<file path="config.mk">
export PLATFORM = asap7
export DESIGN_NAME = rom_arbiter
export DESIGN_NICKNAME = d
export VERILOG_FILES = /design/src/rtl/rom_arb_pkg.sv /design/src/rtl/rom_arbiter_rr_pick.sv /design/src/rtl/rom_arbiter.sv
export SDC_FILE = /design/constraint.sdc
export NUM_CORES = 1
export LEC_CHECK = 0
export BUFFER_PORTS_ARGS = -buffer_cell BUFx2_ASAP7_75t_R
export CAP_MARGIN = 20
export CORE_MARGIN = 1
export CORE_UTILIZATION = 50
export CORNER = TC
export CTS_BUF_LIST = BUFx8_ASAP7_75t_R
export DETAILED_ROUTE_END_ITERATION = 8
export PLACE_DENSITY = 0.83
export SLEW_MARGIN = 20
export SYNTH_ARGS = -nofsm -noshare
export SYNTH_HDL_FRONTEND = slang
export SYNTH_SLANG_ARGS = --single-unit
</file>
<file path="constraint.sdc">
# times in ps, capacitances in fF
create_clock -name clk -period 240 [get_ports clk]
set_input_delay 36 -clock clk [delete_from_list [all_inputs] [get_ports clk]]
set_output_delay 36 -clock clk [all_outputs]
set_load 2 [all_outputs]
</file>
<file path="src/rtl/rom_arb_pkg.sv">
`default_nettype none
// ============================================================================
// Module      : rom_arb_pkg
// Description : Shared defaults and constants for the ROM arbiter. This
//               package holds the default sizes and ROM latency, the
//               requester index names, and the index-width helper used by
//               the arbiter and its winner picker.
// Revision    : 1.0 - initial release
// ============================================================================
package rom_arb_pkg;

    // Default geometry
    localparam int c_NREQ    = 3;
    localparam int c_AW      = 15;
    localparam int c_DW      = 16;
    localparam int c_ROM_LAT = 1;   // legal range 1..4

    // Requester slots on the shared ROM
    localparam int REQ_BG  = 0;     // background
    localparam int REQ_CAR = 1;     // player car
    localparam int REQ_OBS = 2;     // obstacle

    // Width of a requester index; at least one bit even for a single requester
    function automatic int idx_width(input int n);
        return (n > 1) ? $clog2(n) : 1;
    endfunction

endpackage
`default_nettype wire

</file>
<file path="src/rtl/rom_arbiter_rr_pick.sv">
`default_nettype none
// ============================================================================
// Module      : rr_pick
// Description : Combinational winner search. The search starts at
//               last_winner+1 and wraps from NREQ-1 to 0. With last_winner
//               tied to NREQ-1, the search degenerates to fixed priority with
//               the lowest index winning.
// Ports       : req         - request vector
//               last_winner - index granted most recently
//               win         - one-hot winner (all zero when no request)
//               win_idx     - binary index of the winner (0 when no request)
// Revision    : 1.0 - initial release
// ============================================================================
module rr_pick
    import rom_arb_pkg::*;
#(
    parameter int NREQ = c_NREQ,
    parameter int IW   = idx_width(NREQ)
) (
    input  logic [NREQ-1:0] req,
    input  logic [IW-1:0]   last_winner,
    output logic [NREQ-1:0] win,
    output logic [IW-1:0]   win_idx
);

    logic w_found;
    int   w_cand;

    always_comb begin
        win     = '0;
        win_idx = '0;
        w_found = 1'b0;
        w_cand  = 0;
        for (int k = 1; k <= NREQ; k++) begin
            // Rotating candidate; a wrap by subtraction avoids a general modulo
            w_cand = int'(last_winner) + k;
            if (w_cand >= NREQ) begin
                w_cand = w_cand - NREQ;
            end
            if (!w_found && req[w_cand]) begin
                w_found      = 1'b1;
                win[w_cand]  = 1'b1;
                win_idx      = IW'(w_cand);
            end
        end
    end

endmodule
`default_nettype wire

</file>
<file path="src/rtl/rom_arbiter.sv">
`default_nettype none
// ============================================================================
// Module      : rom_arbiter
// Description : This module shares one block ROM between NREQ requesters.
//               It grants at most one request per cycle. The grant and the
//               ROM address are registered. A tag pipeline of depth
//               ROM_LAT+1 steers the returning ROM data back to the granted
//               requester. Responses therefore return in grant order,
//               ROM_LAT+1 cycles after the grant.
// Config      : `define ROM_ARB_RR_EN selects round-robin arbitration. When
//               this macro is undefined, the arbiter uses fixed priority,
//               where the lowest index wins, and no last-winner register is
//               built.
// Ports       : clk      - clock, rising edge
//               clr      - asynchronous active-high reset
//               req      - per-requester level request
//               addr     - packed request addresses, requester i at [i*AW +: AW]
//               gnt      - one-hot grant pulse (registered)
//               rom_addr - ROM address (registered, holds when idle)
//               rom_data - ROM read data, valid ROM_LAT cycles after rom_addr
//               rd_valid - one-hot response strobe (registered)
//               rd_data  - response data (registered, holds when idle)
// Revision    : 1.0 - initial release
// ============================================================================
module rom_arbiter
    import rom_arb_pkg::*;
#(
    parameter int NREQ    = c_NREQ,
    parameter int AW      = c_AW,
    parameter int DW      = c_DW,
    parameter int ROM_LAT = c_ROM_LAT   // 1..4
) (
    input  logic               clk,
    input  logic               clr,
    input  logic [NREQ-1:0]    req,
    input  logic [NREQ*AW-1:0] addr,
    output logic [NREQ-1:0]    gnt,
    output logic [AW-1:0]      rom_addr,
    input  logic [DW-1:0]      rom_data,
    output logic [NREQ-1:0]    rd_valid,
    output logic [DW-1:0]      rd_data
);

    localparam int              c_IW       = idx_width(NREQ);
    localparam logic [c_IW-1:0] c_LAST_RST = c_IW'(NREQ - 1);  // requester 0 wins first
    localparam logic [NREQ-1:0] c_ONE      = NREQ'(1);

    logic [NREQ-1:0] w_win;
    logic [c_IW-1:0] w_win_idx;
    logic            w_any;
    logic [c_IW-1:0] w_last_winner;

    logic [NREQ-1:0] r_gnt;
    logic [AW-1:0]   r_rom_addr;
    logic [NREQ-1:0] r_rd_valid;
    logic [DW-1:0]   r_rd_data;

    // Tag stage k describes the grant issued k cycles ago. Stage ROM_LAT
    // lines up with rom_data for that grant.
    logic [ROM_LAT:0]            r_tag_vld;
    logic [ROM_LAT:0][c_IW-1:0]  r_tag_idx;

`ifdef ROM_ARB_RR_EN
    logic [c_IW-1:0] r_last_winner;

    always_ff @(posedge clk or posedge clr) begin
        if (clr) begin
            r_last_winner <= c_LAST_RST;
        end else if (w_any) begin
            r_last_winner <= w_win_idx;
        end
    end

    assign w_last_winner = r_last_winner;
`else
    assign w_last_winner = c_LAST_RST;
`endif

    rr_pick #(
        .NREQ (NREQ),
        .IW   (c_IW)
    ) u_pick (
        .req         (req),
        .last_winner (w_last_winner),
        .win         (w_win),
        .win_idx     (w_win_idx)
    );

    assign w_any = |w_win;

    // Grant and ROM address; the address holds across idle cycles
    always_ff @(posedge clk or posedge clr) begin
        if (clr) begin
            r_gnt      <= '0;
            r_rom_addr <= '0;
        end else begin
            r_gnt <= w_win;
            if (w_any) begin
                r_rom_addr <= addr[int'(w_win_idx)*AW +: AW];
            end
        end
    end

    // Tag pipeline; the index travels even when invalid, because only the
    // valid bit qualifies it
    always_ff @(posedge clk or posedge clr) begin
        if (clr) begin
            r_tag_vld <= '0;
            r_tag_idx <= '0;
        end else begin
            r_tag_vld <= {r_tag_vld[ROM_LAT-1:0], w_any};
            r_tag_idx <= {r_tag_idx[ROM_LAT-1:0], w_win_idx};
        end
    end

    // Response register; the data holds its last value between responses
    always_ff @(posedge clk or posedge clr) begin
        if (clr) begin
            r_rd_valid <= '0;
            r_rd_data  <= '0;
        end else begin
            r_rd_valid <= r_tag_vld[ROM_LAT] ? (c_ONE << r_tag_idx[ROM_LAT]) : '0;
            if (r_tag_vld[ROM_LAT]) begin
                r_rd_data <= rom_data;
            end
        end
    end

    assign gnt      = r_gnt;
    assign rom_addr = r_rom_addr;
    assign rd_valid = r_rd_valid;
    assign rd_data  = r_rd_data;

endmodule
`default_nettype wire

</file>
==> results of run 1 <==
## worst max-delay path: stages, from the launching register on
cell	delay [ps]
DFFASRHQNx1	62
INVx1	64
AND3x1	43
## state kept, by name (all words and copies together), names as in the netlist
name / count
rom_addr: 15
r_tag_vld: 2
r_tag_idx: 3
rd_data: 16
rd_valid: 3
gnt: 2
## kinds of logic after synthesis
logic type,after synthesis
and+or+nand+nor,67
AOI/OAI and AO/OA,61
buffers and inverters,59
DFF,41
other,1
## layout make-up
class | count | area [um2] | share of cell area (%)
Clock buffer | 5 | 0.875 | 2.09
Clock inverter | 2 | 0.131 | 0.313
Inverter | 44 | 1.92 | 4.60
Multi-Input combinational cell | 128 | 12.1 | 28.9
Sequential cell | 41 | 15.5 | 37.1
Tap cell | 56 | 1.63 | 3.90
Tie cell | 41 | 1.79 | 4.28
Timing Repair Buffer | 107 | 7.87 | 18.8
## cells in the mapped netlist, drive strengths merged
cell type  instances  area (um2)
OAI21             15        1.75
DFFASRHQN         41        15.5
NAND2             45        3.94
AND3               4       0.350
AND2              17        1.49
AO21              16        1.40
TIEHI              1      0.0437
INV               44        1.92
OR3                1       0.102
OA21              30        3.06
BUF               15        1.28
## stage by stage
step                instances  power, mW  util (%)  area (um2)  hold slack [ps]
floorplan                 269      0.257         -        32.6             25.6
global placement          417      0.296      69.0        40.9             46.7
detailed placement        417      0.298      69.0        40.9             48.3
CTS                       424      0.436      70.7        41.9             7.67
global route              424      0.447      70.7        41.9             7.24
finish                    424      0.434      70.7        41.9             7.93
## power by group
part           switching, mW  internal (mW)
Clock                 0.0663         0.0738
Sequential           0.00692          0.175
Combinational         0.0587         0.0537
Total                  0.132          0.302
## per-layer routing
| metal | vias to the layer above | track usage [%] |
|---|---|---|
| M4 | 44 | 4.24 |
| M3 | 163 | 14.9 |
| M7 | - | 0 |
| M6 | 0 | 0 |
| M2 | 1239 | 16.0 |
| M5 | 0 | 4.60 |
| M1 | 928 | - |
## how the worst min path moves through the flow
stage,end,slack (ps)
6_report,rd_data[11]$_DFFE_PP0P_,8
5_1_grt,rd_data[4]$_DFFE_PP0P_,7
4_1_cts,rd_data[4]$_DFFE_PP0P_,8
3_5_place_dp,r_tag_vld[1]$_DFF_PP0_,48
3_3_place_gp,r_tag_vld[1]$_DFF_PP0_,47
2_1_floorplan,gnt[0]$_DFF_PP0_,26
==> results_dict.tcl, run 1 <==
set metrics [dict create \
    maxSlewViolCount 0 \
    max_freq_ghz 5.28 \
    layout_common_cells "BUFx2 (102), NAND2x1 (45), INVx1 (44)" \
    post_synth_inst_count 229 \
    cts_hold_buffers 0 \
    regToRegEndpoint "rd_valid[1]$_DFF_PP0_" \
    report.final.hold_viol_count 0 \
    rsz0062_at_grt "no" \
    synth_xor_area_share_pct 0 \
    rrSetupSlack_ps 50 \
    setup_total_negative_slack_ps 0 \
    max-vdd-ir-drop_mv 2.74 \
    routed.top_layer "M5" \
    filler_cell_count 361 \
    cp-start-kind "flop" \
    maxCapViolCount 0 \
    run_status "finished, final reports clean" \
    core-area_um2 59.2 \
    ctsRootBufferMaster "BUFx8" \
    grt_pass1_vias 2297 \
    grt_pass1_wl_mm 1.01 \
    wl_um 622 \
    drt.antenna.violating_nets 0 \
    simple_gate_fraction_of_synth_area_pct 19.0 \
    synth-compound-area-share_pct 20.1 \
    clock_path_buffers 2 \
    total_die_area_um2 97.2 \
    areal_power_density_over_the_cells_nw_per_um2 10400 \
    n_antenna_cell 0 \
    route.vias.total 2374 \
    hold_path_depth 2 \
    grt-ovfl-total 0 \
    count_of_buffers_added_by_post_cts_timing_repair_for_setup 0 \
    combinational_family_with_the_most_area_after_synthesis "compound AO/OA/AOI/OAI gates" \
    worst_slew_pin_slew_ps 128 \
    worst_setup_hold_path_clk_slew_ps 16 \
    cts_sinks 41 \
    clock_latency_ps 47 \
    die_x_um 9.86 \
    worst_setup_path_end_kind "flop" \
    cts_inserted_buffers 5 \
    routabilityCongestion 0.527 \
    worst-endpoint-required_ps 270 \
    detailroute.wirelength.m4_um 87 \
    drt-vias-per-instance 5.60 \
    vert_die_dim_um 9.86 \
    finalCriticalPeriod_ps 190 \
    synth_fa_ha_area_share_pct 0 \
    post-route-period-util_pct 79.0 \
    critical_path_peak_fanout 19 \
    final_critical_path_setup_slack_ps 50.5 \
    drcViolationCount 0 \
    nets 434 \
    synthesis.area_per_instance_um2 0.135 \
    mappedNetlistArea_um2 30.9 \
    layout_commonest_cell "BUFx2" \
    grt_start_max_net_pins 42 \
    ctsHtreeMaxLevel 2 \
    cellLeakagePower_nw 28.0 \
    synth.ff_latch_count 41 \
    timing_worst_setup_path_type "reg2reg" \
    hold_path.class "in2reg" \
    first_iter_violations 44 \
    synthToLayoutAreaGrowth_pct 35.6 \
    wl_per_cell_um 1.47 \
    place.port_buffers 102 \
    clock_skew_ps 1.57 \
    arrival_ps 219 \
    pre_cts_slack_ps 48.0 \
    ys.warnings.count 1 \
    hold_path.startpoint "rom_data[11]" \
    finalSetupViolations 0 \
    cts-resized-gates 0 \
    wirelength_m2_um 215 \
    source_of_the_critical_timing_path "r_tag_vld[1]$_DFF_PP0_" \
    place_hpwl_um 490 \
    drive_gt1_share_pct 44.0 \
    detailedRoute.firstPassIterationCount 4 \
    ys_seq_area_share_pct 50.3 \
    critical_path.reg2reg.startpoint "r_tag_vld[1]$_DFF_PP0_" \
    cts_tree "built" \
    slew_headroom_pct 60.1 \
    initial_utilization_pct 52.2 \
    crit_path_capture "rd_valid[1]$_DFF_PP0_" \
    global_route.usage.total_pct 8.00 \
    std_cell_rows 28 \
    detailroute.wirelength.m3_um 272 \
    yosysUniqueCellTypes 13 \
    reg2reg_depth 2 \
    num_io_pins 103 \
]
No activity file was read; power rests on OpenSTA's default activity.
==> run 2: changes to the inputs <==
--- a/config.mk
+++ b/config.mk
@@ -8,11 +8,11 @@
 export BUFFER_PORTS_ARGS = -buffer_cell BUFx2_ASAP7_75t_R
 export CAP_MARGIN = 20
 export CORE_MARGIN = 1
-export CORE_UTILIZATION = 50
+export CORE_UTILIZATION = 46
 export CORNER = TC
 export CTS_BUF_LIST = BUFx8_ASAP7_75t_R
 export DETAILED_ROUTE_END_ITERATION = 8
-export PLACE_DENSITY = 0.83
+export PLACE_DENSITY = 0.8
 export SLEW_MARGIN = 20
 export SYNTH_ARGS = -nofsm -noshare
 export SYNTH_HDL_FRONTEND = slang
==> constraint.sdc (replaced) <==
# times in ps, capacitances in fF
create_clock -name clk -period 170 [get_ports clk]
set_input_delay 25.5 -clock clk [delete_from_list [all_inputs] [get_ports clk]]
set_output_delay 25.5 -clock clk [all_outputs]
set_load 2 [all_outputs]
==> run 2 against run 1 <==
The flow now finishes with violations (negative hold slack); total power is 49% higher; combinational power is 63% higher; count of clock-buffer cells in the layout is 1 higher; final cell count is 8.0% higher; via count is 1.6% higher.
==> results_dict.tcl, run 2 (synthesized netlist as in run 1, its figures left out) <==
set metrics [dict create \
    run_status "complete, but fails checks" \
    violations "negative hold slack" \
    maxCapViolCount 0 \
    critical_path.cell_chain "INVx1 > BUFx3" \
    cts_sinks 41 \
    route.vias.total 2412 \
    grt_pass1_wl_mm 1.03 \
    worst_setup_path_end_kind "output pin" \
    slew_headroom_pct 72.9 \
    source_of_the_critical_timing_path "rom_addr[3]$_DFFE_PP0P_" \
    worst_setup_hold_path_clk_slew_ps 15 \
    switching_share_pct 28.4 \
    hold_path.class "in2async" \
    post-route-period-util_pct 100 \
    flip_flop_count_of_the_largest_register_all_copies_and_words_added 16 \
    maxSlewViolCount 0 \
    die_x_um 10.2 \
    filler_cell_count 353 \
    clock_skew_ps 1.95 \
    nets 464 \
    setup_total_negative_slack_ps 0 \
    global_route.usage.total_pct 7.80 \
    max-vdd-ir-drop_mv 5.15 \
    critical_path.reg2reg.startpoint "r_tag_vld[1]$_DFF_PP0_" \
    crit_path_top_delay_cell "DFFASRHQNx1" \
    cts_inserted_buffers 5 \
    vert_die_dim_um 10.2 \
    detailed_place.area_um2 41.9 \
    final_critical_path_setup_slack_ps 0.00781 \
    n_antenna_cell 0 \
    layout_commonest_cell "BUFx2" \
    total_die_area_um2 104 \
    clock_path_buffers 2 \
    clock_latency_ps 47 \
    routabilityCongestion 0.521 \
    rrSetupSlack_ps 10 \
    grt-ovfl-total 0 \
    seq_power_share_pct 39.6 \
    num_io_pins 103 \
    reg2reg_depth 2 \
    cts_tree "built" \
    drt-vias-per-instance 5.27 \
    timing_worst_setup_path_type "reg2out" \
    place.port_buffers 102 \
    drt.antenna.violating_nets 0 \
    wl_um 632 \
    first_iter_violations 53 \
    arrival_ps 144 \
    ff_latch_area_um2 15.5 \
    wl_per_cell_um 1.38 \
    finalHoldWorstSlack_ps -0.212 \
    pre_cts_slack_ps -6.45 \
    core-area_um2 66.0 \
    clock_power_share_pct 32.1 \
    critical_path_peak_fanout 2 \
    finalSetupViolations 0 \
    max_freq_ghz 5.88 \
    cpPeakStageDelay_ps 63 \
    place_hpwl_um 487 \
    fin_total_pwr_mw 0.647 \
    cp-start-kind "flop" \
    report.final.hold_viol_count 1 \
    switching_power_mw 0.184 \
    power.combinational.fraction_pct 28.2 \
    initial_utilization_pct 46.8 \
    drcViolationCount 0 \
    cellLeakagePower_nw 32.1 \
    areal_power_density_over_the_cells_nw_per_um2 14300 \
    detailedRoute.firstPassIterationCount 4 \
    ctsHtreeMaxLevel 2 \
    rsz0062_at_grt "yes" \
    synthToLayoutAreaGrowth_pct 46.0 \
    grt_start_max_net_pins 42 \
    drive_gt1_share_pct 48.2 \
    grt_pass1_vias 2461 \
    finalCriticalPeriod_ps 170 \
    worst-endpoint-required_ps 145 \
    crit_path_capture "rom_addr[3]" \
    regToRegEndpoint "rd_valid[2]$_DFF_PP0_" \
    int_pwr_mw 0.463 \
    worst_slew_pin_slew_ps 86.6 \
    ctsRootBufferMaster "BUFx8" \
    std_cell_rows 30 \
    stdcell_area_um2 45.1 \
    layout_common_cells "BUFx2 (95), NAND2x1 (45), INVx1 (44)" \
    multiInputGateArea_um2 12.1 \
]
-- run 2: changes by cell type in the layout (fill, tap and decap cells not counted) --
cell    previous run  this run
BUFx6f             0         5
BUFx8              5         6
BUFx3              5        37
BUFx2            102        95
INVx3              1         0
-- run 2: worst min-delay path by stage --
stage | slack, ps | startpoint | end
3_3_place_gp | 47 | r_tag_vld[0]$_DFF_PP0_ | r_tag_vld[1]$_DFF_PP0_
3_5_place_dp | 48 | r_tag_vld[0]$_DFF_PP0_ | r_tag_vld[1]$_DFF_PP0_
2_1_floorplan | 15 | req[0] | gnt[0]$_DFF_PP0_
6_report | -0.2 | clr | r_tag_idx[3]$_DFF_PP0_
4_1_cts | 0.07 | rom_data[3] | rd_data[3]$_DFFE_PP0P_
5_1_grt | 0.6 | rom_data[3] | rd_data[3]$_DFFE_PP0P_
-- run 2: routing by layer --
layer | wire length, um | track usage (%)
M2 | 210 | 15.1
M5 | 31 | 2.52
M3 | 292 | 15.5
M7 | 0 | 0
M6 | 0 | 0
M4 | 98 | 5.24
-- run 2: power by group through the flow --
stage | clock network (mW) | registers [mW] | logic, mW
after floorplan | 0 | 0.260 | 0.104
after global placement | 0 | 0.261 | 0.163
after detailed placement | 0 | 0.261 | 0.165
after CTS | 0.211 | 0.257 | 0.174
after global routing | 0.219 | 0.257 | 0.192
final | 0.208 | 0.256 | 0.182
-- run 2: final cells by class --
type | count | share of cell area, %
Tap cell | 60 | 3.88
Clock buffer | 6 | 2.33
Inverter | 44 | 4.30
Timing Repair Buffer | 137 | 24.2
Sequential cell | 41 | 34.5
Tie cell | 41 | 3.98
Clock inverter | 1 | 0.0970
Multi-Input combinational cell | 128 | 26.8
-- run 2: critical path: cells and delay by family (launching register included) --
kind | cells | cell delay [ps]
buffers and inverters | 2 | 34
flip-flops | 1 | 63
-- run 2: repair_timing --
item / CTS / global route
hold endpoints to repair: 15 / 0
setup buffers: 1 / 7
hold buffers: 15 / 0
gates resized for setup: 6 / 16
pin swaps: 0 / 0
endpoints found under the setup margin: 7 / 23
-- run 2: metrics by stage --
step / util (%) / instances
2_1_floorplan: - / 269
3_3_place_gp: 63.4 / 428
3_5_place_dp: 63.4 / 428
4_1_cts: 67.0 / 451
5_1_grt: 68.3 / 458
6_report: 68.3 / 458
==> run 3: changes to the inputs <==
--- a/config.mk
+++ b/config.mk
@@ -16,4 +16,6 @@
 export SLEW_MARGIN = 20
 export SYNTH_ARGS = -nofsm -noshare
 export SYNTH_HDL_FRONTEND = slang
+export SYNTH_HIERARCHICAL = 1
+export SYNTH_MINIMUM_KEEP_SIZE = 0
 export SYNTH_SLANG_ARGS = --single-unit
==> run 3 against run 2 <==
The flow finishes with violations (negative setup slack); utilization rose by 6.1 points; sequential power is 23% higher; critical endpoint is now rom_addr[8]; total power rose by 35%; count of clock-buffer cells in the layout is 1 lower; combinational power increased by 89%; sequential share of layout area down 1.5 points; critical path type unchanged; clock power about the same; wire length increased by 13%; first-iteration DRC count grew 11%; global-route usage rose by 0.99 points; final cell count rose by 8.1%; register-to-register slack got worse by 2 ps.
==> results_dict.tcl, run 3 <==
set metrics [dict create \
    grt_start_max_net_pins 21 \
    cts_sinks 43 \
    yosysUniqueCellTypes 20 \
    yosysMostFrequentCell "INVx1" \
    hold_path.class "in2async" \
    finalCriticalPeriod_ps 174 \
    rsz0062_at_grt "yes" \
    violations "negative setup slack" \
    reg2reg_depth 3 \
    place_hpwl_um 518 \
    ctsHtreeMaxLevel 2 \
    worst_setup_path_end_kind "output pin" \
    ys_seq_area_share_pct 52.1 \
    clock_latency_ps 48 \
    ys.warnings.count 33 \
    cts_inserted_buffers 5 \
    detailroute.wirelength.m4_um 111 \
    maxSlewViolCount 0 \
    wl_um 713 \
    initial_utilization_pct 47.1 \
    wirelength_m2_um 214 \
    report.final.hold_viol_count 0 \
    global_route.usage.total_pct 8.79 \
    die_x_um 10.2 \
    synthesis.area_per_instance_um2 0.138 \
    cts_tree "built" \
    clock_path_buffers 2 \
    critical_path_peak_fanout 2 \
    timing_worst_setup_path_type "reg2out" \
    synth_top_cell_area_share_pct 52.1 \
    total_die_area_um2 105 \
    grt-ovfl-total 0 \
    cp-start-kind "flop" \
    drcViolationCount 0 \
    post-route-period-util_pct 102 \
    first_iter_violations 59 \
    wl_per_cell_um 1.44 \
    std_cell_rows 30 \
    synthToLayoutAreaGrowth_pct 58.0 \
    layout_commonest_cell "BUFx2" \
    finalSetupViolations 4 \
    grt_pass1_vias 2647 \
    async_flop_share_pct 100 \
    synth_ff_type "DFFASRHQNx1" \
    grt_pass1_wl_mm 1.16 \
    routabilityCongestion 0.522 \
    maxCapViolCount 0 \
    route.vias.total 2656 \
    nets 500 \
    drive_gt1_share_pct 52.9 \
    mappedNetlistArea_um2 31.3 \
    max-vdd-ir-drop_mv 4.58 \
    drt.antenna.violating_nets 0 \
    detailroute.wirelength.m3_um 356 \
    synth.ff_latch_count 43 \
    detailedRoute.firstPassIterationCount 4 \
    ys_top_cells_by_count "INVx1 (49), DFFASRHQNx1 (43), AND2x2 (33)" \
    vert_die_dim_um 10.2 \
    num_io_pins 103 \
    crit_path_top_delay_cell "DFFASRHQNx1" \
    run_status "complete, but fails checks" \
    synth_top_cell_by_area "DFFASRHQNx1" \
    areal_power_density_over_the_cells_nw_per_um2 17600 \
    max_freq_ghz 5.76 \
    worst_slew_pin_slew_ps 66.5 \
    arrival_ps 148 \
    slew_headroom_pct 79.2 \
    timing.critical_path.depth 2 \
    layout_common_cells "BUFx2 (95), BUFx3 (57), TIEHIx1 (47)" \
    n_antenna_cell 0 \
    post_synth_inst_count 226 \
    flip_flop_count_of_the_largest_register_all_copies_and_words_added 16 \
    final_critical_path_setup_slack_ps -3.69 \
    fin_total_pwr_mw 0.870 \
    final_cells 495 \
    critPathBufInv 2 \
    cpPeakStageDelay_ps 65 \
    placed_cells_incl_taps 441 \
    ctsRootBufferMaster "BUFx8" \
    place.port_buffers 102 \
    drt-vias-per-instance 5.37 \
    crit_family "flip-flops" \
    core-area_um2 66.5 \
    clock_skew_ps 2.00 \
    critical_path.cell_chain "INVx1 > BUFx3" \
    worst_setup_hold_path_clk_slew_ps 17 \
    worst-endpoint-required_ps 145 \
    synth_top_cells_by_area "DFFASRHQNx1 (52%), AND2x2 (9.2%), AO21x1 (8.9%), INVx1 (6.8%), AO22x1 (5.9%)" \
    cellLeakagePower_nw 36.2 \
]
run 3: cell types whose count changed after synthesis, moves of 2 or more:
cell / before / now
DFFASRHQNx1: 41 / 43
OAI21x1: 15 / 0
NAND2x1: 45 / 14
INVx1: 44 / 49
OA21x2: 30 / 17
AO21x1: 16 / 32
AO22x1: 0 / 14
AND2x2: 17 / 33
BUFx2: 10 / 7
run 3: worst min-delay path: stages:
cell and delay, ps:
BUFx2 15, BUFx2 18, INVx2 24
run 3: final cells by class:
type                    instances  area, um2
clock buffers                   5      0.875
clock inverters                 3      0.233
fillers                       342       17.1
inverters                      51       2.35
multi-input cells             119       11.8
flip-flops and latches         43       16.3
well taps                      60       1.75
tie cells                      50       2.19
repair buffers                164       13.9
run 3: routing by layer:
metal  part of all wire [%]  global-route usage, %
M6                        0                      0
M7                        0                      0
M2                       30                   16.0
M3                       50                   18.5
M4                       16                   5.33
M5                      4.2                   3.21
run 3: worst paths after layout:
| kind | start | to | slack, ps |
|---|---|---|---|
| min in group clk | req[0] | gnt[0]$_DFF_PP0_ | 11 |
| min reg2reg | r_tag_idx[0]$_DFF_PP0_ | r_tag_idx[2]$_DFF_PP0_ | 47 |
| max reg2reg | r_tag_vld[1]$_DFF_PP0_ | rd_data[13]$_DFFE_PP0P_ | 9 |
| min | clr | rd_data[9]$_DFFE_PP0P_ | 4 |
| max | rom_addr[8]$_DFFE_PP0P_ | rom_addr[8] | -4 |
| max in group asynchronous | clr | rd_data[13]$_DFFE_PP0P_ | 106 |
run 3: cells by family (layout without fill, tap and decap cells):
family / after synthesis / after routing / share of synthesized area, %
simple gates: 52 / 52 / 14.8
buf+inv: 62 / 223 / 10.4
other cells: 2 / 50 / 0.280
flops: 43 / 43 / 52.1
compound gates: 67 / 67 / 22.4
run 3: metrics by stage:
stage	instance area [um2]	hold WS, ps	TNS (ps)	util, %	setup slack, ps
2_1_floorplan	33.5	30.1	-553	-	-42.0
3_3_place_gp	43.5	38.9	-786	65.4	-51.7
3_5_place_dp	43.5	39.1	-841	65.4	-54.8
4_1_cts	48.6	3.26	-6.63	73.1	-2.05
5_1_grt	49.4	3.49	-103	74.3	-7.13
6_report	49.4	3.88	-6.37	74.3	-3.69
run 3: where the power goes:
group,total [mW],leakage [nW],internal (mW),switching [mW]
registers,0.316,7.50,0.298,0.0184
clock network,0.210,1.45,0.108,0.102
logic,0.344,27.2,0.198,0.146
run 3: timing repair:
action / 4_1_cts / 5_1_grt
gates resized for setup: 26 / 16
setup buffers: 17 / 7
hold buffers: 17 / 0
gates cloned: 5 / 0
setup endpoints to repair: 27 / 39
endpoints found under the hold margin: 27 / 0
pin swaps: 8 / 34
